Note: the PDK is modified. The flow below ran on ASAP7 with modified .lib files, in which the cells' delays, pin capacitances and power were randomly rescaled. The results are therefore not those of the original ASAP7. The other PDK files (.lef, .gds, wire RC) are unchanged.

### src/rtl/quad_gen.sv
// Quadrature A/B generator: emits Gray-coded step bursts at a programmable edge
// rate, with optional contact-bounce glitch trains after each edge.
module quad_gen #(
    parameter int WIDTH      = 8,
    parameter int DIV_WIDTH  = 16,
    parameter int BOUNCE_LEN = 2
) (
    input  logic                 clk,
    input  logic                 reset,
    input  logic                 cmd_valid,
    output logic                 cmd_ready,
    input  logic                 cmd_dir,
    input  logic [WIDTH-1:0]     cmd_steps,
    input  logic [DIV_WIDTH-1:0] cmd_half_period,
    input  logic                 cmd_bounce_en,
    output logic                 enc_a,
    output logic                 enc_b,
    output logic                 busy,
    output logic [WIDTH-1:0]     position
);

    localparam int GLITCH_LEN = 2 * BOUNCE_LEN;
    localparam int GW         = $clog2(GLITCH_LEN + 1);

    localparam logic [GW-1:0]        GLITCH_LOAD = GW'(GLITCH_LEN);
    localparam logic [GW-1:0]        GLITCH_ZERO = {GW{1'b0}};
    localparam logic [GW-1:0]        GLITCH_ONE  = {{(GW-1){1'b0}}, 1'b1};
    localparam logic [WIDTH-1:0]     STEP_ZERO   = {WIDTH{1'b0}};
    localparam logic [WIDTH-1:0]     STEP_ONE    = {{(WIDTH-1){1'b0}}, 1'b1};
    localparam logic [DIV_WIDTH-1:0] TIMER_ZERO  = {DIV_WIDTH{1'b0}};
    localparam logic [DIV_WIDTH-1:0] TIMER_ONE   = {{(DIV_WIDTH-1){1'b0}}, 1'b1};

    typedef enum logic [1:0] {
        ST_IDLE   = 2'd0,
        ST_HOLD   = 2'd1,
        ST_BOUNCE = 2'd2
    } state_t;

    state_t               state_r;
    logic [1:0]           phase_r;
    logic                 dir_r;
    logic                 bounce_en_r;
    logic [WIDTH-1:0]     steps_r;
    logic [DIV_WIDTH-1:0] half_r;
    logic [DIV_WIDTH-1:0] timer_r;
    logic [GW-1:0]        glitch_cnt_r;
    logic                 glitch_on_a_r;
    logic                 enc_a_r;
    logic                 enc_b_r;
    logic                 busy_r;
    logic                 cmd_ready_r;
    logic [WIDTH-1:0]     position_r;

    logic [1:0]           cur_ab_s;
    logic [1:0]           nxt_phase_s;
    logic [1:0]           nxt_ab_s;
    logic [WIDTH-1:0]     nxt_pos_s;
    logic                 edge_s;
    logic                 last_edge_s;
    logic                 accept_s;
    logic [DIV_WIDTH-1:0] half_s;

    // Gray sequence: phase 0..3 maps to (a,b) = 00, 10, 11, 01; result is {a,b}.
    function automatic logic [1:0] phase_to_ab(input logic [1:0] ph);
        logic [1:0] ab;
        case (ph)
            2'd0:    ab = 2'b00;
            2'd1:    ab = 2'b10;
            2'd2:    ab = 2'b11;
            2'd3:    ab = 2'b01;
            default: ab = 2'b00;
        endcase
        return ab;
    endfunction

    // Edge arithmetic and handshake decode feeding the state register.
    always_comb begin
        cur_ab_s    = phase_to_ab(phase_r);
        nxt_phase_s = dir_r ? (phase_r + 2'd1) : (phase_r - 2'd1);
        nxt_ab_s    = phase_to_ab(nxt_phase_s);
        nxt_pos_s   = dir_r ? (position_r + STEP_ONE) : (position_r - STEP_ONE);
        // Timer is never zero in HOLD; <= guards against a corrupted zero stalling forever.
        edge_s      = (state_r == ST_HOLD) && (timer_r <= TIMER_ONE);
        last_edge_s = edge_s && (steps_r == STEP_ONE);
        accept_s    = cmd_valid && cmd_ready_r && (state_r == ST_IDLE);
        if (cmd_half_period == TIMER_ZERO) begin
            half_s = TIMER_ONE;
        end else begin
            half_s = cmd_half_period;
        end
    end

    // Command FSM with registered A/B, position and handshake outputs.
    always_ff @(posedge clk or negedge reset) begin
        if (!reset) begin
            state_r       <= ST_IDLE;
            phase_r       <= 2'd0;
            dir_r         <= 1'b0;
            bounce_en_r   <= 1'b0;
            steps_r       <= STEP_ZERO;
            half_r        <= TIMER_ONE;
            timer_r       <= TIMER_ZERO;
            glitch_cnt_r  <= GLITCH_ZERO;
            glitch_on_a_r <= 1'b0;
            enc_a_r       <= 1'b0;
            enc_b_r       <= 1'b0;
            busy_r        <= 1'b0;
            cmd_ready_r   <= 1'b0;
            position_r    <= STEP_ZERO;
        end else begin
            case (state_r)
                ST_IDLE: begin
                    if (accept_s) begin
                        dir_r       <= cmd_dir;
                        bounce_en_r <= cmd_bounce_en;
                        steps_r     <= cmd_steps;
                        half_r      <= half_s;
                        timer_r     <= half_s;
                        busy_r      <= 1'b1;
                        cmd_ready_r <= 1'b0;
                        if (cmd_steps == STEP_ZERO) begin
                            glitch_cnt_r <= GLITCH_ZERO;
                            state_r      <= ST_BOUNCE;
                        end else begin
                            state_r      <= ST_HOLD;
                        end
                    end else begin
                        busy_r      <= 1'b0;
                        cmd_ready_r <= 1'b1;
                    end
                end

                ST_HOLD: begin
                    if (edge_s) begin
                        phase_r       <= nxt_phase_s;
                        enc_a_r       <= nxt_ab_s[1];
                        enc_b_r       <= nxt_ab_s[0];
                        position_r    <= nxt_pos_s;
                        steps_r       <= steps_r - STEP_ONE;
                        timer_r       <= half_r;
                        glitch_on_a_r <= cur_ab_s[1] ^ nxt_ab_s[1];
                        // A new edge always restarts the train, pre-empting any unfinished one.
                        glitch_cnt_r  <= bounce_en_r ? GLITCH_LOAD : GLITCH_ZERO;
                        if (last_edge_s && bounce_en_r) begin
                            state_r <= ST_BOUNCE;
                        end else if (last_edge_s) begin
                            state_r     <= ST_IDLE;
                            busy_r      <= 1'b0;
                            cmd_ready_r <= 1'b1;
                        end else begin
                            state_r <= ST_HOLD;
                        end
                    end else begin
                        timer_r <= timer_r - TIMER_ONE;
                        if (glitch_cnt_r != GLITCH_ZERO) begin
                            glitch_cnt_r <= glitch_cnt_r - GLITCH_ONE;
                            if (glitch_on_a_r) begin
                                enc_a_r <= ~enc_a_r;
                            end else begin
                                enc_b_r <= ~enc_b_r;
                            end
                        end else begin
                            glitch_cnt_r <= GLITCH_ZERO;
                        end
                    end
                end

                ST_BOUNCE: begin
                    if (glitch_cnt_r == GLITCH_ZERO) begin
                        state_r     <= ST_IDLE;
                        busy_r      <= 1'b0;
                        cmd_ready_r <= 1'b1;
                    end else begin
                        glitch_cnt_r <= glitch_cnt_r - GLITCH_ONE;
                        if (glitch_on_a_r) begin
                            enc_a_r <= ~enc_a_r;
                        end else begin
                            enc_b_r <= ~enc_b_r;
                        end
                        // Train length is even, so the final toggle lands on the settled value.
                        if (glitch_cnt_r == GLITCH_ONE) begin
                            state_r     <= ST_IDLE;
                            busy_r      <= 1'b0;
                            cmd_ready_r <= 1'b1;
                        end else begin
                            state_r <= ST_BOUNCE;
                        end
                    end
                end

                default: begin
                    state_r     <= ST_IDLE;
                    busy_r      <= 1'b0;
                    cmd_ready_r <= 1'b1;
                end
            endcase
        end
    end

    assign cmd_ready = cmd_ready_r;
    assign busy      = busy_r;
    assign enc_a     = enc_a_r;
    assign enc_b     = enc_b_r;
    assign position  = position_r;

endmodule

### config.mk
export PLATFORM = asap7
export DESIGN_NAME = quad_gen
export DESIGN_NICKNAME = d
export VERILOG_FILES = /design/src/rtl/quad_gen.sv
export SDC_FILE = /design/constraint.sdc
export NUM_CORES = 1
export LEC_CHECK = 0
export BUFFER_PORTS_ARGS = -buffer_cell BUFx2_ASAP7_75t_R
export CORE_UTILIZATION = 65
export CORNER = TC
export CTS_CLUSTER_DIAMETER = 25
export CTS_CLUSTER_SIZE = 24
export DETAILED_ROUTE_END_ITERATION = 6
export PLACE_DENSITY = 0.88
export REMOVE_ABC_BUFFERS = 1
export SYNTH_ARGS = -nofsm -noshare
export SYNTH_HDL_FRONTEND = slang
export SYNTH_SLANG_ARGS = --single-unit
export TC_NLDM_LIB_FILES = /design/modified/asap7sc7p5t_AO_RVT_TT_nldm_211120.lib /design/modified/asap7sc7p5t_INVBUF_RVT_TT_nldm_220122.lib /design/modified/asap7sc7p5t_OA_RVT_TT_nldm_211120.lib /design/modified/asap7sc7p5t_SIMPLE_RVT_TT_nldm_211120.lib /design/modified/asap7sc7p5t_SEQ_RVT_TT_nldm_220123.lib
### constraint.sdc
# times in ps, capacitances in fF
create_clock -name clk -period 915 [get_ports clk]
set_input_delay 45.75 -clock clk [delete_from_list [all_inputs] [get_ports clk]]
set_output_delay 45.75 -clock clk [all_outputs]
set_load 5 [all_outputs]
### asap7_excerpts/config.mk
# From asap7/config.mk (excerpt)
# The design's config.mk overrides what is set with ?=.
export DONT_USE_CELLS          = *x1p*_ASAP7* *xp*_ASAP7*
export DONT_USE_CELLS          += SDF* ICG*
export MIN_ROUTING_LAYER       ?= M2
export MIN_CLK_ROUTING_LAYER   ?= M4
export MAX_ROUTING_LAYER       ?= M7
### asap7_excerpts/tech.lef
# From asap7/lef/asap7_tech_1x_201209.lef (excerpt)
LAYER M1
  TYPE ROUTING ;
  DIRECTION VERTICAL ;
  PITCH 0.036 ;
  WIDTH 0.018 ;
END M1
LAYER M2
  TYPE ROUTING ;
  DIRECTION HORIZONTAL ;
  WIDTH 0.018 ;
  PITCH 0.045 0.036 ;
END M2
LAYER M3
  TYPE ROUTING ;
  DIRECTION VERTICAL ;
  PITCH 0.036 ;
  WIDTH 0.018 ;
END M3
LAYER M4
  TYPE ROUTING ;
  DIRECTION HORIZONTAL ;
  PITCH 0.048 ;
  WIDTH 0.024 ;
END M4
LAYER M5
  TYPE ROUTING ;
  DIRECTION VERTICAL ;
  PITCH 0.048 ;
  WIDTH 0.024 ;
END M5
LAYER M6
  TYPE ROUTING ;
  DIRECTION HORIZONTAL ;
  PITCH 0.064 ;
  WIDTH 0.032 ;
END M6
LAYER M7
  TYPE ROUTING ;
  DIRECTION VERTICAL ;
  PITCH 0.064 ;
  WIDTH 0.032 ;
  TYPE ROUTING ;
  DIRECTION VERTICAL ;
END M7
# From asap7/lef/asap7sc7p5t_28_R_1x_220121a.lef (excerpt)
SITE asap7sc7p5t
  CLASS CORE ;
  SIZE 0.054 BY 0.270 ;
END asap7sc7p5t
### asap7_excerpts/setRC.tcl
# From asap7/setRC.tcl (excerpt)
# Resistance in kohm and capacitance in fF, per um of wire. Final timing uses extracted values instead.
set_layer_rc -layer M2 -resistance 4.62311E-02 -capacitance 1.84542E-01
set_layer_rc -layer M3 -resistance 3.63251E-02 -capacitance 1.53955E-01
set_layer_rc -layer M4 -resistance 2.03083E-02 -capacitance 1.89434E-01
set_layer_rc -layer M5 -resistance 1.93005E-02 -capacitance 1.71593E-01
set_layer_rc -layer M6 -resistance 1.18619E-02 -capacitance 1.76146E-01
set_layer_rc -layer M7 -resistance 1.25311E-02 -capacitance 1.47030E-01
set_wire_rc -signal -resistance 3.23151E-02 -capacitance 1.73323E-01
set_wire_rc -clock -resistance 5.13971E-02 -capacitance 1.44549E-01
### asap7_excerpts/modified/cells.lib
/* modified .lib (not the original values) */
/* An excerpt, not the whole library; the values are the modified ones that the flow read. It holds,
   for a selection of cell families, the type with the most total area after synthesis of run 1.
   Some cells of the worst setup path after layout of run 1 are included. Some of that path's arcs
   have their delay table, with only the index points near the path's slews and loads. Where several
   tables fit an arc's edges, the slowest sets its delay; tables that set no delay on this path are
   left out. The other tables are samples, cut to their first index points. Units and nominal
   conditions, the same in each file, are given once. Everything else is left out. */
/* /design/modified/asap7sc7p5t_AO_RVT_TT_nldm_211120.lib (modified) */
library (asap7sc7p5t_AO_RVT_TT_nldm_211120) {
  delay_model : table_lookup;
  capacitive_load_unit (1,ff);
  leakage_power_unit : "1pW";
  time_unit : "1ps";
  voltage_unit : "1V";
  nom_voltage : 0.7;
  lu_table_template (delay_template_7x7_x1) {
    variable_1 : input_net_transition;
    variable_2 : total_output_net_capacitance;
  }
  power_lut_template (power_template_7x7_x1) {
    variable_1 : input_transition_time;
    variable_2 : total_output_net_capacitance;
  }
  cell (AO21x1_ASAP7_75t_R) {
    area : 0.08748;
    leakage_power () {
      value : 66.7332;
    }
    pin (Y) {
      direction : output;
      function : "(A1 * A2) + (B)";
      timing () {
        related_pin : "A1";
        timing_sense : positive_unate;
        timing_type : combinational;
        cell_rise (delay_template_7x7_x1) {
          index_1 ("5, 10, 20");
          index_2 ("0.72, 1.44");
          values ( \
            "21.2039, 25.3657", \
            "22.6128, 26.7726", \
            "25.2009, 29.3651" \
          );
        }
      }
      internal_power () {
        related_pin : "B";
        when : "(!A1 * !A2)";
        rise_power (power_template_7x7_x1) {
          index_1 ("5, 10");
          index_2 ("0.72, 1.44, 2.88");
          values ( \
            "0.0899541, 0.0935621, 0.0965161", \
            "0.0862517, 0.0896559, 0.0927184" \
          );
        }
      }
    }
    pin (A1) {
      direction : input;
      capacitance : 0.472621;
      rise_capacitance : 0.472621;
      fall_capacitance : 0.465357;
    }
    pin (A2) {
      direction : input;
      capacitance : 0.484517;
      rise_capacitance : 0.484517;
      fall_capacitance : 0.484168;
    }
    pin (B) {
      direction : input;
      capacitance : 0.485126;
      rise_capacitance : 0.479833;
      fall_capacitance : 0.485126;
    }
  }
}
/* /design/modified/asap7sc7p5t_INVBUF_RVT_TT_nldm_220122.lib (modified) */
library (asap7sc7p5t_INVBUF_RVT_TT_nldm_211120) {
  lu_table_template (delay_template_7x7_x1) {
    variable_1 : input_net_transition;
    variable_2 : total_output_net_capacitance;
  }
  power_lut_template (power_template_7x7_x1) {
    variable_1 : input_transition_time;
    variable_2 : total_output_net_capacitance;
  }
  cell (BUFx2_ASAP7_75t_R) {
    area : 0.0729;
    leakage_power () {
      value : 95.4982;
    }
    pin (Y) {
      direction : output;
      function : "A";
      timing () {
        related_pin : "A";
        timing_sense : positive_unate;
        timing_type : combinational;
        cell_rise (delay_template_7x7_x1) {
          index_1 ("5, 10");
          index_2 ("1.44, 2.88");
          values ( \
            "29.6506, 35.4558", \
            "32.7631, 38.4463" \
          );
        }
      }
    }
    pin (A) {
      direction : input;
      capacitance : 0.443452;
      rise_capacitance : 0.443452;
      fall_capacitance : 0.443411;
    }
  }
  cell (INVx1_ASAP7_75t_R) {
    area : 0.04374;
    leakage_power () {
      value : 46.5545;
    }
    pin (Y) {
      direction : output;
      function : "!A";
      timing () {
        related_pin : "A";
        timing_sense : negative_unate;
        timing_type : combinational;
        cell_rise (delay_template_7x7_x1) {
          index_1 ("5, 10, 20");
          index_2 ("0.72, 1.44");
          values ( \
            "7.39065, 10.5301", \
            "9.30832, 12.429", \
            "12.4047, 16.3374" \
          );
        }
      }
      internal_power () {
        related_pin : "A";
        rise_power (power_template_7x7_x1) {
          index_1 ("5, 10");
          index_2 ("0.72, 1.44");
          values ( \
            "0.12036, 0.123509", \
            "0.115075, 0.118046" \
          );
        }
      }
    }
    pin (A) {
      direction : input;
      capacitance : 0.458747;
      rise_capacitance : 0.458747;
      fall_capacitance : 0.458539;
    }
  }
}
/* /design/modified/asap7sc7p5t_OA_RVT_TT_nldm_211120.lib (modified) */
library (asap7sc7p5t_OA_RVT_TT_nldm_211120) {
  lu_table_template (delay_template_7x7_x1) {
    variable_1 : input_net_transition;
    variable_2 : total_output_net_capacitance;
  }
  cell (OA211x2_ASAP7_75t_R) {
    area : 0.11664;
    pin (Y) {
      direction : output;
      function : "(A1 * B * C) + (A2 * B * C)";
      timing () {
        related_pin : "A1";
        timing_sense : positive_unate;
        timing_type : combinational;
        cell_fall (delay_template_7x7_x1) {
          index_1 ("20, 40");
          index_2 ("1.44, 2.88, 5.76");
          values ( \
            "54.2793, 60.3665, 70.1886", \
            "61.9294, 67.9376, 77.6807" \
          );
        }
      }
      timing () {
        related_pin : "B";
        timing_sense : positive_unate;
        timing_type : combinational;
        when : "(A1 * A2 * C)";
        cell_fall (delay_template_7x7_x1) {
          index_1 ("80, 160");
          index_2 ("1.44, 2.88");
          values ( \
            "94.9527, 101.236", \
            "127.631, 134.759" \
          );
        }
      }
    }
    pin (A1) {
      direction : input;
      capacitance : 0.395355;
      rise_capacitance : 0.39133;
      fall_capacitance : 0.395355;
    }
    pin (A2) {
      direction : input;
      capacitance : 0.418695;
      rise_capacitance : 0.418487;
      fall_capacitance : 0.418695;
    }
    pin (B) {
      direction : input;
      capacitance : 0.318988;
      rise_capacitance : 0.318988;
      fall_capacitance : 0.313915;
    }
    pin (C) {
      direction : input;
      capacitance : 0.327608;
      rise_capacitance : 0.327608;
      fall_capacitance : 0.320643;
    }
  }
  cell (OAI21x1_ASAP7_75t_R) {
    area : 0.11664;
    leakage_power () {
      value : 135.882;
    }
    pin (Y) {
      direction : output;
      function : "(!A1 * !A2) + (!B)";
    }
    pin (A1) {
      direction : input;
      capacitance : 0.901044;
      rise_capacitance : 0.901044;
      fall_capacitance : 0.888611;
    }
    pin (A2) {
      direction : input;
      capacitance : 0.771523;
      rise_capacitance : 0.771523;
      fall_capacitance : 0.771462;
    }
    pin (B) {
      direction : input;
      capacitance : 1.01306;
      rise_capacitance : 1.01133;
      fall_capacitance : 1.01306;
    }
  }
}
/* /design/modified/asap7sc7p5t_SIMPLE_RVT_TT_nldm_211120.lib (modified) */
library (asap7sc7p5t_SIMPLE_RVT_TT_nldm_211120) {
  lu_table_template (delay_template_7x7_x1) {
    variable_1 : input_net_transition;
    variable_2 : total_output_net_capacitance;
  }
  cell (AND3x1_ASAP7_75t_R) {
    area : 0.08748;
    leakage_power () {
      value : 83.6308;
    }
    pin (Y) {
      direction : output;
      function : "(A * B * C)";
      timing () {
        related_pin : "A";
        timing_sense : positive_unate;
        timing_type : combinational;
        cell_rise (delay_template_7x7_x1) {
          index_1 ("80, 160, 320");
          index_2 ("11.52, 23.04");
          values ( \
            "146.406, 226.473", \
            "163.031, 243.924", \
            "186.784, 267.238" \
          );
        }
      }
    }
    pin (A) {
      direction : input;
      capacitance : 0.424624;
      rise_capacitance : 0.424153;
      fall_capacitance : 0.424624;
    }
    pin (B) {
      direction : input;
      capacitance : 0.398171;
      rise_capacitance : 0.398171;
      fall_capacitance : 0.389593;
    }
    pin (C) {
      direction : input;
      capacitance : 0.397649;
      rise_capacitance : 0.397649;
      fall_capacitance : 0.388279;
    }
  }
  cell (FAx1_ASAP7_75t_R) {
    area : 0.20412;
    leakage_power () {
      value : 231.286;
    }
    pin (CON) {
      direction : output;
      function : "(!A * !B) + (!A * !CI) + (!B * !CI)";
      timing () {
        related_pin : "A";
        timing_sense : negative_unate;
        timing_type : combinational;
        cell_rise (delay_template_7x7_x1) {
          index_1 ("5, 10, 20");
          index_2 ("0.72, 1.44");
          values ( \
            "34.7784, 44.9806", \
            "37.6754, 47.9749", \
            "42.859, 53.1456" \
          );
        }
      }
    }
    pin (SN) {
      direction : output;
      function : "(A * B * !CI) + (A * !B * CI) + (!A * B * CI) + (!A * !B * !CI)";
    }
    pin (A) {
      direction : input;
      capacitance : 1.35195;
      rise_capacitance : 1.34923;
      fall_capacitance : 1.35195;
    }
    pin (B) {
      direction : input;
      capacitance : 1.47757;
      rise_capacitance : 1.47694;
      fall_capacitance : 1.47757;
    }
    pin (CI) {
      direction : input;
      capacitance : 1.1059;
      rise_capacitance : 1.1043;
      fall_capacitance : 1.1059;
    }
  }
  cell (NAND2x1_ASAP7_75t_R) {
    area : 0.08748;
    leakage_power () {
      value : 85.7614;
    }
    pin (Y) {
      direction : output;
      function : "(!A) + (!B)";
    }
    pin (A) {
      direction : input;
      capacitance : 0.910968;
      rise_capacitance : 0.910968;
      fall_capacitance : 0.877653;
    }
    pin (B) {
      direction : input;
      capacitance : 0.911105;
      rise_capacitance : 0.909736;
      fall_capacitance : 0.911105;
    }
  }
  cell (NAND2x2_ASAP7_75t_R) {
    area : 0.1458;
    pin (Y) {
      direction : output;
      function : "(!A) + (!B)";
      timing () {
        related_pin : "B";
        timing_sense : negative_unate;
        timing_type : combinational;
        cell_fall (delay_template_7x7_x1) {
          index_1 ("160, 320");
          index_2 ("11.52, 23.04");
          values ( \
            "107.022, 156.888", \
            "137.286, 206.297" \
          );
        }
      }
    }
    pin (A) {
      direction : input;
      capacitance : 1.76829;
      rise_capacitance : 1.76829;
      fall_capacitance : 1.69974;
    }
    pin (B) {
      direction : input;
      capacitance : 1.87636;
      rise_capacitance : 1.87509;
      fall_capacitance : 1.87636;
    }
  }
  cell (NOR2x1_ASAP7_75t_R) {
    area : 0.08748;
    leakage_power () {
      value : 91.9103;
    }
    pin (Y) {
      direction : output;
      function : "(!A * !B)";
      timing () {
        related_pin : "A";
        timing_sense : negative_unate;
        timing_type : combinational;
        cell_rise (delay_template_7x7_x1) {
          index_1 ("5, 10, 20");
          index_2 ("0.72, 1.44, 2.88");
          values ( \
            "9.78094, 12.7377, 18.5626", \
            "11.3655, 14.3456, 20.2008", \
            "13.8814, 17.1975, 23.0841" \
          );
        }
      }
    }
    pin (A) {
      direction : input;
      capacitance : 0.921251;
      rise_capacitance : 0.886644;
      fall_capacitance : 0.921251;
    }
    pin (B) {
      direction : input;
      capacitance : 0.935806;
      rise_capacitance : 0.935806;
      fall_capacitance : 0.933533;
    }
  }
  cell (OR4x1_ASAP7_75t_R) {
    area : 0.10206;
    leakage_power () {
      value : 54.1844;
    }
    pin (Y) {
      direction : output;
      function : "(A) + (B) + (C) + (D)";
      timing () {
        related_pin : "A";
        timing_sense : positive_unate;
        timing_type : combinational;
        cell_rise (delay_template_7x7_x1) {
          index_1 ("5, 10");
          index_2 ("0.72, 1.44, 2.88");
          values ( \
            "23.7538, 29.1495, 39.398", \
            "26.7369, 32.107, 42.365" \
          );
        }
      }
    }
    pin (A) {
      direction : input;
      capacitance : 0.435208;
      rise_capacitance : 0.435208;
      fall_capacitance : 0.432524;
    }
    pin (B) {
      direction : input;
      capacitance : 0.402854;
      rise_capacitance : 0.394984;
      fall_capacitance : 0.402854;
    }
    pin (C) {
      direction : input;
      capacitance : 0.399877;
      rise_capacitance : 0.392031;
      fall_capacitance : 0.399877;
    }
    pin (D) {
      direction : input;
      capacitance : 0.414079;
      rise_capacitance : 0.404998;
      fall_capacitance : 0.414079;
    }
  }
  cell (TIEHIx1_ASAP7_75t_R) {
    area : 0.04374;
    leakage_power () {
      value : 0.517331;
    }
    pin (H) {
      direction : output;
      function : "1";
    }
  }
  cell (XNOR2x2_ASAP7_75t_R) {
    area : 0.16038;
    leakage_power () {
      value : 210.518;
    }
    pin (Y) {
      direction : output;
      function : "(A * B) + (!A * !B)";
      timing () {
        related_pin : "A";
        timing_sense : positive_unate;
        timing_type : combinational;
        when : "B";
        cell_rise (delay_template_7x7_x1) {
          index_1 ("5, 10, 20");
          index_2 ("1.44, 2.88, 5.76");
          values ( \
            "26.366, 30.8157, 38.4571", \
            "27.7562, 32.2053, 39.8482", \
            "30.463, 34.8973, 42.5119" \
          );
        }
      }
    }
    pin (A) {
      direction : input;
      capacitance : 0.710038;
      rise_capacitance : 0.706927;
      fall_capacitance : 0.710038;
    }
    pin (B) {
      direction : input;
      capacitance : 0.686454;
      rise_capacitance : 0.686454;
      fall_capacitance : 0.610112;
    }
  }
}
/* /design/modified/asap7sc7p5t_SEQ_RVT_TT_nldm_220123.lib (modified) */
library (asap7sc7p5t_SEQ_RVT_TT_nldm_220123) {
  lu_table_template (delay_template_7x7) {
    variable_1 : input_net_transition;
    variable_2 : total_output_net_capacitance;
  }
  power_lut_template (passive_power_template_7x1) {
    variable_1 : input_transition_time;
  }
  cell (DFFASRHQNx1_ASAP7_75t_R) {
    area : 0.37908;
    leakage_power () {
      value : 352.037;
    }
    pin (QN) {
      direction : output;
      function : "IQN";
      timing () {
        related_pin : "CLK";
        timing_sense : non_unate;
        timing_type : rising_edge;
        cell_rise (delay_template_7x7) {
          index_1 ("40, 80");
          index_2 ("2.88, 5.76");
          values ( \
            "87.7749, 104.139", \
            "96.9418, 113.306" \
          );
        }
      }
    }
    pin (CLK) {
      direction : input;
      capacitance : 0.472157;
      rise_capacitance : 0.472157;
      fall_capacitance : 0.470318;
      internal_power () {
        when : "(!D * !RESETN * !SETN * !QN)";
        rise_power (passive_power_template_7x1) {
          index_1 ("5, 10");
          values ( \
            "0.312406, 0.309006" \
          );
        }
      }
    }
    pin (D) {
      direction : input;
      capacitance : 0.572913;
      rise_capacitance : 0.572913;
      fall_capacitance : 0.56993;
    }
    pin (RESETN) {
      direction : input;
      capacitance : 0.754586;
      rise_capacitance : 0.754586;
      fall_capacitance : 0.75207;
    }
    pin (SETN) {
      direction : input;
      capacitance : 1.10104;
      rise_capacitance : 1.09878;
      fall_capacitance : 1.10104;
    }
    ff (IQN,IQNN) {
      clear : "!SETN";
      clocked_on : "CLK";
      next_state : "!D";
      preset : "!RESETN";
    }
  }
}
(results with the modified .lib)
After elaboration in Yosys (flattened, before gate mapping)
Cells that the tools add are included.
{"block": "classes", "eq_ne": 18, "muxes": 50, "bitwise": 3, "order_cmp": 1, "n_addsub": 7, "reduce_logical": 23}
{"op": "$mux 16", "n": 3}
{"op": "$pmux 16 s2", "n": 1}
{"op": "$mux 8", "n": 3}
{"op": "$mux 1", "n": 21}
{"op": "$mux 3", "n": 6}
{"op": "$le 16x1->1 const B", "n": 1}
{"op": "$logic_not 16->1", "n": 1}
{"op": "$pmux 2 s4", "n": 2}
{"op": "$pmux 8 s2", "n": 1}
{"op": "$sub 16x1->16 const B", "n": 1}
{"op": "$sub 8x1->8 const B", "n": 2}
{"op": "$mux 2", "n": 7}
{"op": "$eq 2x2->1 const B", "n": 5}
{"op": "$ne 2x2->1 const B", "n": 5}
{"op": "$pmux 3 s3", "n": 1}
{"op": "$add 8x1->8 const B", "n": 1}
{"op": "$eq 8x1->1 const B", "n": 1}
{"op": "$logic_not 8->1", "n": 1}
{"op": "$reduce_and 2->1", "n": 4}
{"op": "$reduce_and 4->1", "n": 2}
{"op": "$eq 2x1->1 const B", "n": 3}
{"op": "$logic_not 2->1", "n": 3}
{"op": "$pmux 1 s3", "n": 2}
{"op": "$pmux 2 s3", "n": 1}
{"op": "other kinds (15)", "n": 24}
{"block": "word_totals", "wordCells": 116, "ff_bits": 62, "inputBits": 29, "out_inout_bits": 12}

Longest topological paths before layout
Gate-level depths: netlist of run 1.
{"block": "depth", "depth_word": 7, "depth_mapped": 9, "depth_no_buf": 7}

Worst setup path after synthesis of run 1
No wires, ideal clock.
{"block": "synth_timing", "path_type": "register to register", "from": "register timer_r[13]", "to": "register state_r[1]", "setup_ps": 22.0, "t_required_ps": 893.0, "synth_period_minus_slack_ps": 472.8, "stages_incl_launch_ff": 9, "path_slack_ps": 442.2, "path_buffers": 3, "arrival_ps": 450.8, "path_cell_list": "DFFASRHQNx1 -> BUFx6f -> AND4x1 -> AND3x1 -> BUFx6f -> AND4x2 -> AO21x2 -> OA211x2 -> BUFx6f"}
{"block": "synth_via", "elab_chain_len": 7, "elab_cells_between_ends": 9, "classes_between": "order compare (1); eq/ne (1); mux (3); reduce/logical (4)"}
{"item": "start, declared", "line": "45", "text": "logic [DIV_WIDTH-1:0] timer_r;"}
{"item": "start signal, assigned", "line": "118", "text": "timer_r <= half_s;"}
{"item": "start signal, assigned", "line": "140", "text": "timer_r <= half_r;"}
{"item": "start signal, assigned", "line": "154", "text": "timer_r <= timer_r - TIMER_ONE;"}
{"item": "$le 16x1->1 (*)", "line": "83", "text": "edge_s = (state_r == ST_HOLD) && (timer_r <= TIMER_ONE);"}
{"item": "$logic_and 1x1->1 (*)", "line": "83"}
{"item": "$logic_and 1x1->1", "line": "84", "text": "last_edge_s = edge_s && (steps_r == STEP_ONE);"}
{"item": "$logic_and 1x1->1", "line": "144", "text": "if (last_edge_s && bounce_en_r) begin"}
{"item": "$mux 2", "line": "144"}
{"item": "$mux 2", "line": "134", "text": "if (edge_s) begin"}
{"item": "$pmux 2 s3", "line": "111", "text": "case (state_r)"}
{"item": "end signal, assigned", "line": "145", "text": "state_r <= ST_BOUNCE;"}
{"item": "end signal, assigned", "line": "147", "text": "state_r <= ST_IDLE;"}
{"item": "end signal, assigned", "line": "151", "text": "state_r <= ST_HOLD;"}
{"item": "end, declared", "line": "39", "text": "state_t state_r;"}
Every way passes the cells marked *; elsewhere a longest branch is shown, timed or not. The select of a mux whose other input is x is not followed.
A chain may end at the register's enable or synchronous reset.

Worst setup path after layout of run 1
{"block": "layout_timing", "from": "register timer_r[8]", "to": "register timer_r[2]"}
{"block": "layout_via", "elab_chain_len": 4}
{"item": "$le 16x1->1", "line": "83"}
{"item": "$logic_and 1x1->1", "line": "83"}
{"item": "$mux 16", "line": "134"}
{"item": "$pmux 16 s2", "line": "111"}
Every way passes these cells.

Use of the excerpt's cells after synthesis of run 1
{"cell_type": "DFFASRHQNx1", "n": 62, "area_um2": 23.503}
{"cell_type": "AO21x1", "n": 44, "area_um2": 3.849}
{"cell_type": "INVx1", "n": 49, "area_um2": 2.143}
{"cell_type": "AND3x1", "n": 22, "area_um2": 1.925}
{"cell_type": "BUFx2", "n": 25, "area_um2": 1.822}
{"cell_type": "XNOR2x2", "n": 11, "area_um2": 1.764}
{"cell_type": "OAI21x1", "n": 14, "area_um2": 1.633}
{"cell_type": "OA211x2", "n": 10, "area_um2": 1.166}
{"cell_type": "NAND2x1", "n": 13, "area_um2": 1.137}
{"cell_type": "NOR2x1", "n": 13, "area_um2": 1.137}
{"cell_type": "OR4x1", "n": 11, "area_um2": 1.123}
{"cell_type": "FAx1", "n": 1, "area_um2": 0.204}
{"cell_type": "NAND2x2", "n": 1, "area_um2": 0.146}
{"cell_type": "TIEHIx1", "n": 1, "area_um2": 0.044}
{"cell_type": "types not in the excerpt (25)", "n": 146, "area_um2": 17.306}
{"cell_type": "total", "n": 423, "area_um2": 58.903}

Cell delays on the worst setup path of the routed design of run 1
With extracted wires. A load is pins plus wire; the timer also models wire resistance, so a delay can differ from the table's value at that load.
{"block": "layout_path_start", "path_type": "register to register", "launch_clock_arrival_ps": 112.4}
{"cell_type": "DFFASRHQNx1", "arc": "CLK to QN", "edges": "rise to rise", "wire_delay_in_ps": 0.0, "in_slew_ps": 54.7, "fanout": 6, "load_cap_fF": 3.74, "arc_delay_ps": 95.9}
{"cell_type": "AND4x1", "arc": "A to Y", "edges": "rise to rise", "wire_delay_in_ps": 0.3, "in_slew_ps": 55.2, "fanout": 7, "load_cap_fF": 4.12, "arc_delay_ps": 95.7}
{"cell_type": "AND3x1", "arc": "A to Y", "edges": "rise to rise", "wire_delay_in_ps": 0.9, "in_slew_ps": 80.3, "fanout": 15, "load_cap_fF": 11.92, "arc_delay_ps": 148.4}
{"cell_type": "NAND2x2", "arc": "B to Y", "edges": "rise to fall", "wire_delay_in_ps": 1.7, "in_slew_ps": 200.6, "fanout": 16, "load_cap_fF": 12.70, "arc_delay_ps": 119.7}
{"cell_type": "OA211x2", "arc": "B to Y", "edges": "fall to fall", "wire_delay_in_ps": 0.8, "in_slew_ps": 157.4, "fanout": 1, "load_cap_fF": 0.48, "arc_delay_ps": 121.8}
{"cell_type": "OA211x2", "arc": "A1 to Y", "edges": "fall to fall", "wire_delay_in_ps": 0.0, "in_slew_ps": 26.2, "fanout": 1, "load_cap_fF": 0.75, "arc_delay_ps": 53.7}
{"block": "layout_capture", "arrival_ps": 751.4, "t_required_ps": 1024.8, "path_slack_ps": 273.4}

(results with the modified .lib)
==> results.cfg, run 1 <==
[grt]
grt_use_total_pct = 11.59
grt_max_degree = 33
first_global_vias = 4243
overflow = 0
grt_pass1_wl_um = 2022

[detailed_routing]
drc = 0
num_vias = 4651
ant_nets = 0
drt_first_pass_iters = 4
wire_per_inst_um = 2.013
wl_um = 1258
vias_per_cell = 7.442
drt_iter0_markers = 161

[timing]
clock_skew_ps = 9.776
hold_viol = 0
finalCriticalPeriod_ps = 641.6
setup_tns_ps = 0
finalSetupViolations = 0
period_share_pct = 70.12
slew_viol_final = 0
max_freq_mhz = 1559
relSlewSlack_pct = 8.991
fin_hold_ws_ps = 11.40
grt_setup_unrepaired = false
worst_pin_slew_ps = 291.2

[logic_synthesis]
yosysMostFrequentCell = DFFASRHQNx1
yosys-top-cells-area = DFFASRHQNx1 40%, AO21x1 6.5%, AOI21x1 4.4%
synth_cells = 423
ys_warn_count = 1
synth-adder-area-share_pct = 0.3465
ys_types = 39
synth_compound_area_share_pct = 28.54
synth_top_area_share_pct = 39.90
synth_comb_area_leader = compound AO/OA/AOI/OAI gates
syn_area_um2 = 58.90
ys_seq_area_share_pct = 39.90
synth_flop_cell = DFFASRHQNx1
yosys.area_share.simple_pct = 19.26
synth-xor-area-share_pct = 3.267
yosys_register_bits = 62
synth_area_leader_cell = DFFASRHQNx1
synth_common_cells = 62 x DFFASRHQNx1, 49 x INVx1, 44 x AO21x1
synth.avg_cell_area_um2 = 0.1393
async_reset_ff_share_pct = 100.0

[place]
place_inst = 561
dpl.hpwl_um = 868.3
portBuffers = 40
globalplace.congestion = 0.5873
place_area_um2 = 63.90

[floorplanning]
core_area_um2 = 86.75
start_util_pct = 67.90
dieArea_um2 = 132.7
ios = 41
rows = 34
die_h_um = 11.52
fp.dieW_um = 11.52

[clock_network]
clkSinkCount = 62
ctsResizeCount = 0
cts_tree = done
clk_pin_slew_ps = 55
cts_buffer_depth = 2
post-cts-setup-buffers = 0
h-tree-depth = 3
root_buffer = BUFx2
cts_inserted_buffers = 9
clk_latency_ps = 114

[power_and_ir_drop]
p_leak_nw = 40.37
powerDensity_nw_per_um2 = 7136
peakVddDrop_mv = 2.384

[run]
drv_cap = 0

[finish]
areaGrowthSynthToFinish_pct = 17.82
antennaDiodeCount = 0
fin_cells = 625
design_area_um2 = 69.40
drive_above_1_share_pct = 31.24
finalNetCount = 582
fin_util_pct = 80.00

[critical_path]
critPathMaxFanout = 16
worstPathRequired_ps = 1025
end_kind = flip-flop
start_kind = flip-flop
critPathArrivalTime_ps = 751
critPathKind = reg -> reg

[run_status]
status = completed

[min_path]
min_path_type = in -> reg
## timing repair
action / in CTS / in global routing
endpoints found under the hold margin: 63 / 6
endpoints found under the setup margin: 0 / 0
hold buffers: 42 / 6
## cell type report
type | instances | area, µm²
Tie cell | 62 | 2.712
Multi-Input combinational cell | 276 | 30.28
Clock inverter | 2 | 0.08748
Clock buffer | 14 | 1.910
Timing Repair Buffer | 92 | 6.780
Inverter | 49 | 2.143
Tap cell | 68 | 1.983
Sequential cell | 62 | 23.50
Fill cell | 393 | 17.35
## state kept, by name (all words and copies together) (netlist names), 2 cells and up
| register | count |
|---|---|
| glitch_cnt_r | 3 |
| half_r | 16 |
| phase_r | 2 |
| position | 8 |
| state_r | 2 |
| steps_r | 8 |
| timer_r | 16 |
## power by group
part           internal, mW  switching (mW)
clock                0.0441          0.0294
combinational         0.125           0.117
sequential            0.144          0.0361
total                 0.313           0.182
## critical path, cell delays in order, from the launching register on
cell and delay, ps:
DFFASRHQNx1 96, AND4x1 96, AND3x1 148, NAND2x2 120, OA211x2 122, OA211x2 54
## cells in the final DEF, fill, tap and decap left out, types with 10 or more instances in the layout
master / instances
OA211x2: 10
NAND2x1: 13
OA21x2: 13
AND3x1: 22
XNOR2x2: 11
AND4x1: 16
BUFx2: 96
DFFASRHQNx1: 62
TIEHIx1: 62
AOI21x1: 22
OAI21x1: 14
AO221x1: 11
NOR2x1: 13
AND2x2: 17
AO21x1: 44
OR3x1: 10
OR4x1: 11
INVx1: 51
## final timing paths
path | from | endpoint | slack (ps) | cells past startpoint
setup / recovery | timer_r[8]$_DFFE_PN0P_ | timer_r[2]$_DFFE_PN0P_ | 273 | 5
hold / removal | cmd_half_period[13] | timer_r[13]$_DFFE_PN0P_ | 11 | 4
setup reg to reg | timer_r[8]$_DFFE_PN0P_ | timer_r[2]$_DFFE_PN0P_ | 273 | 5
hold reg to reg | half_r[14]$_DFFE_PN0P_ | half_r[14]$_DFFE_PN0P_ | 71 | 1
max in group asynchronous | reset | half_r[0]$_DFFE_PN1P_ | 807 | 3
min in group asynchronous | reset | steps_r[5]$_DFFE_PN0P_ | 13 | 3
## per-layer routing
metal | wire, µm | vias to the layer above | part of all wire [%] | GRT usage [%]
M6 | 0 | 0 | 0 | 0
M3 | 643 | 418 | 51 | 24.27
M2 | 403 | 2479 | 32 | 25.49
M4 | 166 | 51 | 13 | 3.078
M1 | - | 1703 | - | -
M5 | 45 | 0 | 3.6 | 3.771
M7 | 0 | - | 0 | 0
## cell families after synthesis
logic type	count (synthesis)
AOI/OAI and AO/OA	145
xor gates and xnor gates	12
adders and majority gates	1
buffers and inverters	84
DFF	62
other	1
and+or+nand+nor	118
## metrics by stage
stage,worst slack [ps],power [mW]
CTS,287.6,0.4904
global route,259.2,0.5096
global placement,328.1,0.4117
detailed placement,306.0,0.4164
finish,273.4,0.4953
floorplan,320.1,0.3776
Power figures use the tool's default switching activity.
==> inputs of run 2 (changes only) <==
--- a/config.mk
+++ b/config.mk
@@ -6,12 +6,12 @@
 export NUM_CORES = 1
 export LEC_CHECK = 0
 export BUFFER_PORTS_ARGS = -buffer_cell BUFx2_ASAP7_75t_R
-export CORE_UTILIZATION = 65
+export CORE_UTILIZATION = 54
 export CORNER = TC
 export CTS_CLUSTER_DIAMETER = 25
 export CTS_CLUSTER_SIZE = 24
 export DETAILED_ROUTE_END_ITERATION = 6
-export PLACE_DENSITY = 0.88
+export PLACE_DENSITY = 0.78
 export REMOVE_ABC_BUFFERS = 1
 export SYNTH_ARGS = -nofsm -noshare
 export SYNTH_HDL_FRONTEND = slang
==> constraint.sdc (replaced) <==
# times in ps, capacitances in fF
create_clock -name clk -period 530 [get_ports clk]
set_input_delay 26.5 -clock clk [delete_from_list [all_inputs] [get_ports clk]]
set_output_delay 26.5 -clock clk [all_outputs]
set_load 5 [all_outputs]
(results with the modified .lib)
==> run 2 against run 1 <==
Fmax grew 26%. Critical path depth grew 1. Non-clock buffer count grew 25. Sequential power grew 69%. Die area grew 17%. Critical endpoint is now timer_r[3]$_DFFE_PN0P_. Highest routed layer unchanged. Via count grew 2.3%. Global-route usage shrank 0.98 points.
==> results.cfg, run 2 (synthesized netlist as in run 1, its figures left out) <==
[run_status]
status = completed

[finish]
final_cell_mix = 105 x BUFx2, 62 x DFFASRHQNx1, 62 x TIEHIx1
areaGrowthSynthToFinish_pct = 21.31
fin_util_pct = 67.17
seqCellArea_um2 = 23.50
antennaDiodeCount = 0
drive_above_1_share_pct = 34.54
top_regs = half_r (16), timer_r (16)
layout_commonest_cell = BUFx2
fill_cells = 539
multiInputGateArea_um2 = 30.28
finalNetCount = 607

[place]
portBuffers = 40
globalplace.congestion = 0.5754
dpl.hpwl_um = 902.8
pre_cts_slack_ps = 38.69

[clock_network]
root_buffer = BUFx2
cts_inserted_buffers = 9
h-tree-depth = 3
clkSinkCount = 62
post-cts-setup-buffers = 0
clk_pin_slew_ps = 60
cts_hold_buf = 53
clk_latency_ps = 117
cts_tree = done
cts_buffer_depth = 2

[critical_path]
r2r_slack_ps = 20
critPathArrivalTime_ps = 603
start_kind = flip-flop
end_kind = flip-flop
worstPathRequired_ps = 622
critPathMaxFanout = 19
critPathKind = reg -> reg

[detailed_routing]
drt_iter0_markers = 137
ant_nets = 0
wl_um = 1292
drt_first_pass_iters = 4
vias_per_cell = 7.229
num_vias = 4757
wire_per_inst_um = 1.964
drc = 0

[timing]
slew_viol_final = 0
finalSetupViolations = 0
max_freq_mhz = 1960
fin_hold_ws_ps = 5.837
clock_skew_ps = 11.93
finalCriticalPeriod_ps = 510.3
grt_setup_unrepaired = false
period_share_pct = 96.28
hold_viol = 0
worst_slack_ps = 19.72
worst_pin_slew_ps = 199.2
relSlewSlack_pct = 37.75

[power_and_ir_drop]
peakVddDrop_mv = 4.273
power.total_mw = 0.8545
p_leak_nw = 42.20
powerDensity_nw_per_um2 = 11960

[grt]
grt_use_total_pct = 10.61
overflow = 0
grt_max_degree = 42
first_global_vias = 4453
grt_pass1_wl_um = 2089

[floorplanning]
start_util_pct = 55.37
dieArea_um2 = 154.9
rows = 38
fp.dieW_um = 12.44
die_h_um = 12.44
ios = 41
core_area_um2 = 106.4

[min_path]
min_path_type = in -> reg

[run]
drv_cap = 0
==> run 2: changes by cell type in the layout (fill, tap and decap cells not counted) <==
cell and change:
BUFx2 +9, INVx3 +2, BUFx16f -2, BUFx6f +3, INVx1 -2, BUFx3 +15
==> run 2: per-stage QoR <==
step	instances	area (µm²)	setup TNS, ps
after floorplan	449	58.64	-533.3
after global placement	584	65.45	0
after CTS	653	71.09	0
after detailed placement	584	65.45	0
final	658	71.46	0
after global routing	658	71.46	0
==> run 2: path summary, 6_finish.rpt <==
path	from	cells after the start	end
max reg2reg	timer_r[12]$_DFFE_PN0P_	6	timer_r[3]$_DFFE_PN0P_
max	timer_r[12]$_DFFE_PN0P_	6	timer_r[3]$_DFFE_PN0P_
min in group asynchronous	reset	5	half_r[0]$_DFFE_PN1P_
max in group asynchronous	reset	5	steps_r[4]$_DFFE_PN0P_
min	cmd_steps[1]	5	steps_r[1]$_DFFE_PN0P_
min reg2reg	half_r[14]$_DFFE_PN0P_	1	half_r[14]$_DFFE_PN0P_
==> run 2: cell type report <==
| type | instances | area share, % |
|---|---|---|
| Clock buffer | 14 | 2.183 |
| Timing Repair Buffer | 117 | 12.45 |
| Clock inverter | 2 | 0.2040 |
| Tie cell | 62 | 3.795 |
| Inverter | 49 | 2.999 |
| Tap cell | 76 | 3.101 |
| Sequential cell | 62 | 32.89 |
| Multi-Input combinational cell | 276 | 42.38 |
==> run 2: power by group <==
part           leakage (nW)  internal (mW)  total (mW)  switching, mW
registers              12.4          0.248       0.304         0.0564
clock network          1.50         0.0591       0.111         0.0520
logic                  28.3          0.231       0.439          0.208
total                  42.2          0.538       0.854          0.316
==> run 2: critical path, stage by stage, from the launching register on <==
cell         delay, ps
DFFASRHQNx1         92
AND4x1              78
AND3x1              95
BUFx3               70
AND2x4              67
AO221x1             47
OA22x2              35
==> run 2: metal layers <==
metal  track usage (%)  vias up  routed length [µm]
M2               24.03     2595                 451
M3               22.03      351                 649
M7                   0        -                   0
M4               2.132       58                 142
M1                   -     1753                   -
M6                   0        0                   0
M5               3.674        0                  49
==> inputs of run 3 (changes only) <==
--- a/config.mk
+++ b/config.mk
@@ -6,12 +6,12 @@
 export NUM_CORES = 1
 export LEC_CHECK = 0
 export BUFFER_PORTS_ARGS = -buffer_cell BUFx2_ASAP7_75t_R
-export CORE_UTILIZATION = 54
+export CORE_UTILIZATION = 60
 export CORNER = TC
 export CTS_CLUSTER_DIAMETER = 25
 export CTS_CLUSTER_SIZE = 24
 export DETAILED_ROUTE_END_ITERATION = 6
-export PLACE_DENSITY = 0.78
+export PLACE_DENSITY = 0.82
 export REMOVE_ABC_BUFFERS = 1
 export SYNTH_ARGS = -nofsm -noshare
 export SYNTH_HDL_FRONTEND = slang
==> constraint.sdc (replaced) <==
# times in ps, capacitances in fF
create_clock -name clk -period 490 [get_ports clk]
set_input_delay 24.5 -clock clk [delete_from_list [all_inputs] [get_ports clk]]
set_output_delay 24.5 -clock clk [all_outputs]
set_load 5 [all_outputs]
(results with the modified .lib)
==> run 3 against run 2 <==
Clock power is 25% higher. Clock skew is 2.4 ps lower. Critical path depth stayed put. Routed wire length stayed put. Critical endpoint unchanged. Combinational power is 11% higher. Global-route usage is 0.88 points higher. Sequential share of layout area is 0.19 points lower. Largest cell class unchanged. First-iteration DRC count is 15% higher. Critical path type unchanged.
==> results.cfg, run 3 (synthesized netlist as in run 1, its figures left out) <==
[run_status]
status = completed

[critical_path]
worstSetupEndpoint = timer_r[3]$_DFFE_PN0P_
rr_startpoint = timer_r[15]$_DFFE_PN0P_
critPathKind = reg -> reg
critPathArrivalTime_ps = 573
cp.depth = 6
critPathMaxFanout = 19
start_kind = flip-flop
worstPathRequired_ps = 579
r2r_slack_ps = 7
end_kind = flip-flop
cpPeakStageDelay_ps = 86
crit_chain = AND4x1 -> AND3x1 -> BUFx4f -> AND2x6 -> AO221x1 -> OA22x2
cp-startpoint = timer_r[15]$_DFFE_PN0P_
crit_family = simple AND/OR/NAND/NOR gates
cp_num_buf_inv = 1
cpMaxStageDelayCell = DFFASRHQNx1
r2r_end = timer_r[3]$_DFFE_PN0P_
rr_worst_depth = 6

[timing]
grt_setup_unrepaired = false
fin_hold_ws_ps = 7.777
worst_slack_ps = 6.516
clock_skew_ps = 9.545
max_freq_mhz = 2068
finalCriticalPeriod_ps = 483.5
finalSetupViolations = 0
relSlewSlack_pct = 58.63
worst_pin_slew_ps = 132.4
slew_viol_final = 0
period_share_pct = 98.67
hold_viol = 0

[finish]
layout_commonest_cell = BUFx2
fill_cells = 517
fin_util_pct = 74.82
multiInputGateArea_um2 = 30.33
antennaDiodeCount = 0
drive_above_1_share_pct = 34.71
top_regs = half_r (16), timer_r (16)
final_cell_mix = 102 x BUFx2, 62 x DFFASRHQNx1, 62 x TIEHIx1
finalNetCount = 607
seqCellArea_um2 = 23.50
areaGrowthSynthToFinish_pct = 22.01

[floorplanning]
dieArea_um2 = 141.8
core_area_um2 = 96.05
rows = 36
start_util_pct = 61.32
ios = 41
die_h_um = 11.91
fp.dieW_um = 11.91

[detailed_routing]
ant_nets = 0
drc = 0
drt_first_pass_iters = 4
drt_iter0_markers = 157
num_vias = 4728
wl_um = 1292
wire_per_inst_um = 1.976
vias_per_cell = 7.229

[power_and_ir_drop]
swShare_pct = 36.18
p_int_mw = 0.6072
p_comb_share_pct = 51.1
p_sw_mw = 0.3442
peakVddDrop_mv = 3.946
clockPowerShare_pct = 14.6
p_seq_share_pct = 34.2
powerDensity_nw_per_um2 = 13240
p_leak_nw = 42.83

[grt]
grt_pass1_wl_um = 2073
first_global_vias = 4306
grt_use_total_pct = 11.49
overflow = 0
grt_max_degree = 42

[clock_network]
clkSinkCount = 62
clk_pin_slew_ps = 58
cts_buffer_depth = 2
clk_latency_ps = 113
h-tree-depth = 3
root_buffer = BUFx2
cts_inserted_buffers = 9
cts_tree = done
post-cts-setup-buffers = 0

[place]
pre_cts_slack_ps = 9.033
portBuffers = 40
globalplace.congestion = 0.5737
dpl.hpwl_um = 911.9

[min_path]
min_path_type = in -> reg

[run]
drv_cap = 0
==> run 3: changes by cell type in the layout (fill, tap and decap cells not counted), moves of 2 or more <==
cell | before | now
INVx3 | 2 | 0
BUFx2 | 105 | 102
BUFx6f | 5 | 7
BUFx4f | 0 | 2
==> run 3: how the worst min path moves through the flow <==
stage,from,endpoint,slack [ps],cells after the start
global route,cmd_half_period[7],half_r[7]$_DFFE_PN0P_,0.5,4
CTS,cmd_half_period[10],timer_r[10]$_DFFE_PN0P_,1,5
finish,cmd_half_period[7],half_r[7]$_DFFE_PN0P_,8,4
global placement,timer_r[15]$_DFFE_PN0P_,timer_r[15]$_DFFE_PN0P_,68,1
detailed placement,timer_r[15]$_DFFE_PN0P_,timer_r[15]$_DFFE_PN0P_,71,1
floorplan,reset,half_r[0]$_DFFE_PN1P_,-6,0
==> run 3: final cells by class <==
type                            instances  area share (%)
Multi-Input combinational cell        276           42.20
Tap cell                               72           2.921
Sequential cell                        62           32.70
Tie cell                               62           3.774
Inverter                               49           2.982
Clock buffer                           16           2.820
Timing Repair Buffer                  117           12.60
==> run 3: power by group through the flow <==
stage / Clock, mW / Sequential [mW] / Combinational, mW
after floorplan: 0 / 0.335 / 0.370
after global placement: 0 / 0.330 / 0.463
after detailed placement: 0 / 0.332 / 0.471
after CTS: 0.139 / 0.325 / 0.481
after global routing: 0.144 / 0.330 / 0.506
final: 0.139 / 0.326 / 0.487
==> run 3: metal layers <==
layer  global-route usage [%]  vias up  wire length [µm]
M6                          0        0                 0
M3                      23.62      407               661
M1                          -     1753                 -
M5                      3.025        2                35
M4                      2.632       40               179
M7                          0        -                 0
M2                      26.88     2526               416
==> run 3: through the flow <==
| step | power, mW | cells | instance area (µm²) | setup TNS (ps) |
|---|---|---|---|---|
| 5_1_grt | 0.9803 | 654 | 71.86 | 0 |
| 6_report | 0.9514 | 654 | 71.86 | 0 |
| 3_5_place_dp | 0.8026 | 583 | 65.65 | 0 |
| 4_1_cts | 0.9450 | 651 | 71.54 | 0 |
| 2_1_floorplan | 0.7050 | 449 | 58.64 | -1867 |
| 3_3_place_gp | 0.7931 | 583 | 65.65 | 0 |
==> run 3: tightest hold or removal path, stage by stage <==
cell and delay, ps:
BUFx2 26, BUFx2 34, BUFx2 36, AO21x1 28
==> run 3: timing repair <==
action,4_1_cts,5_1_grt
endpoints found under the hold margin,81,3
hold buffers,52,3
endpoints found under the setup margin,0,6
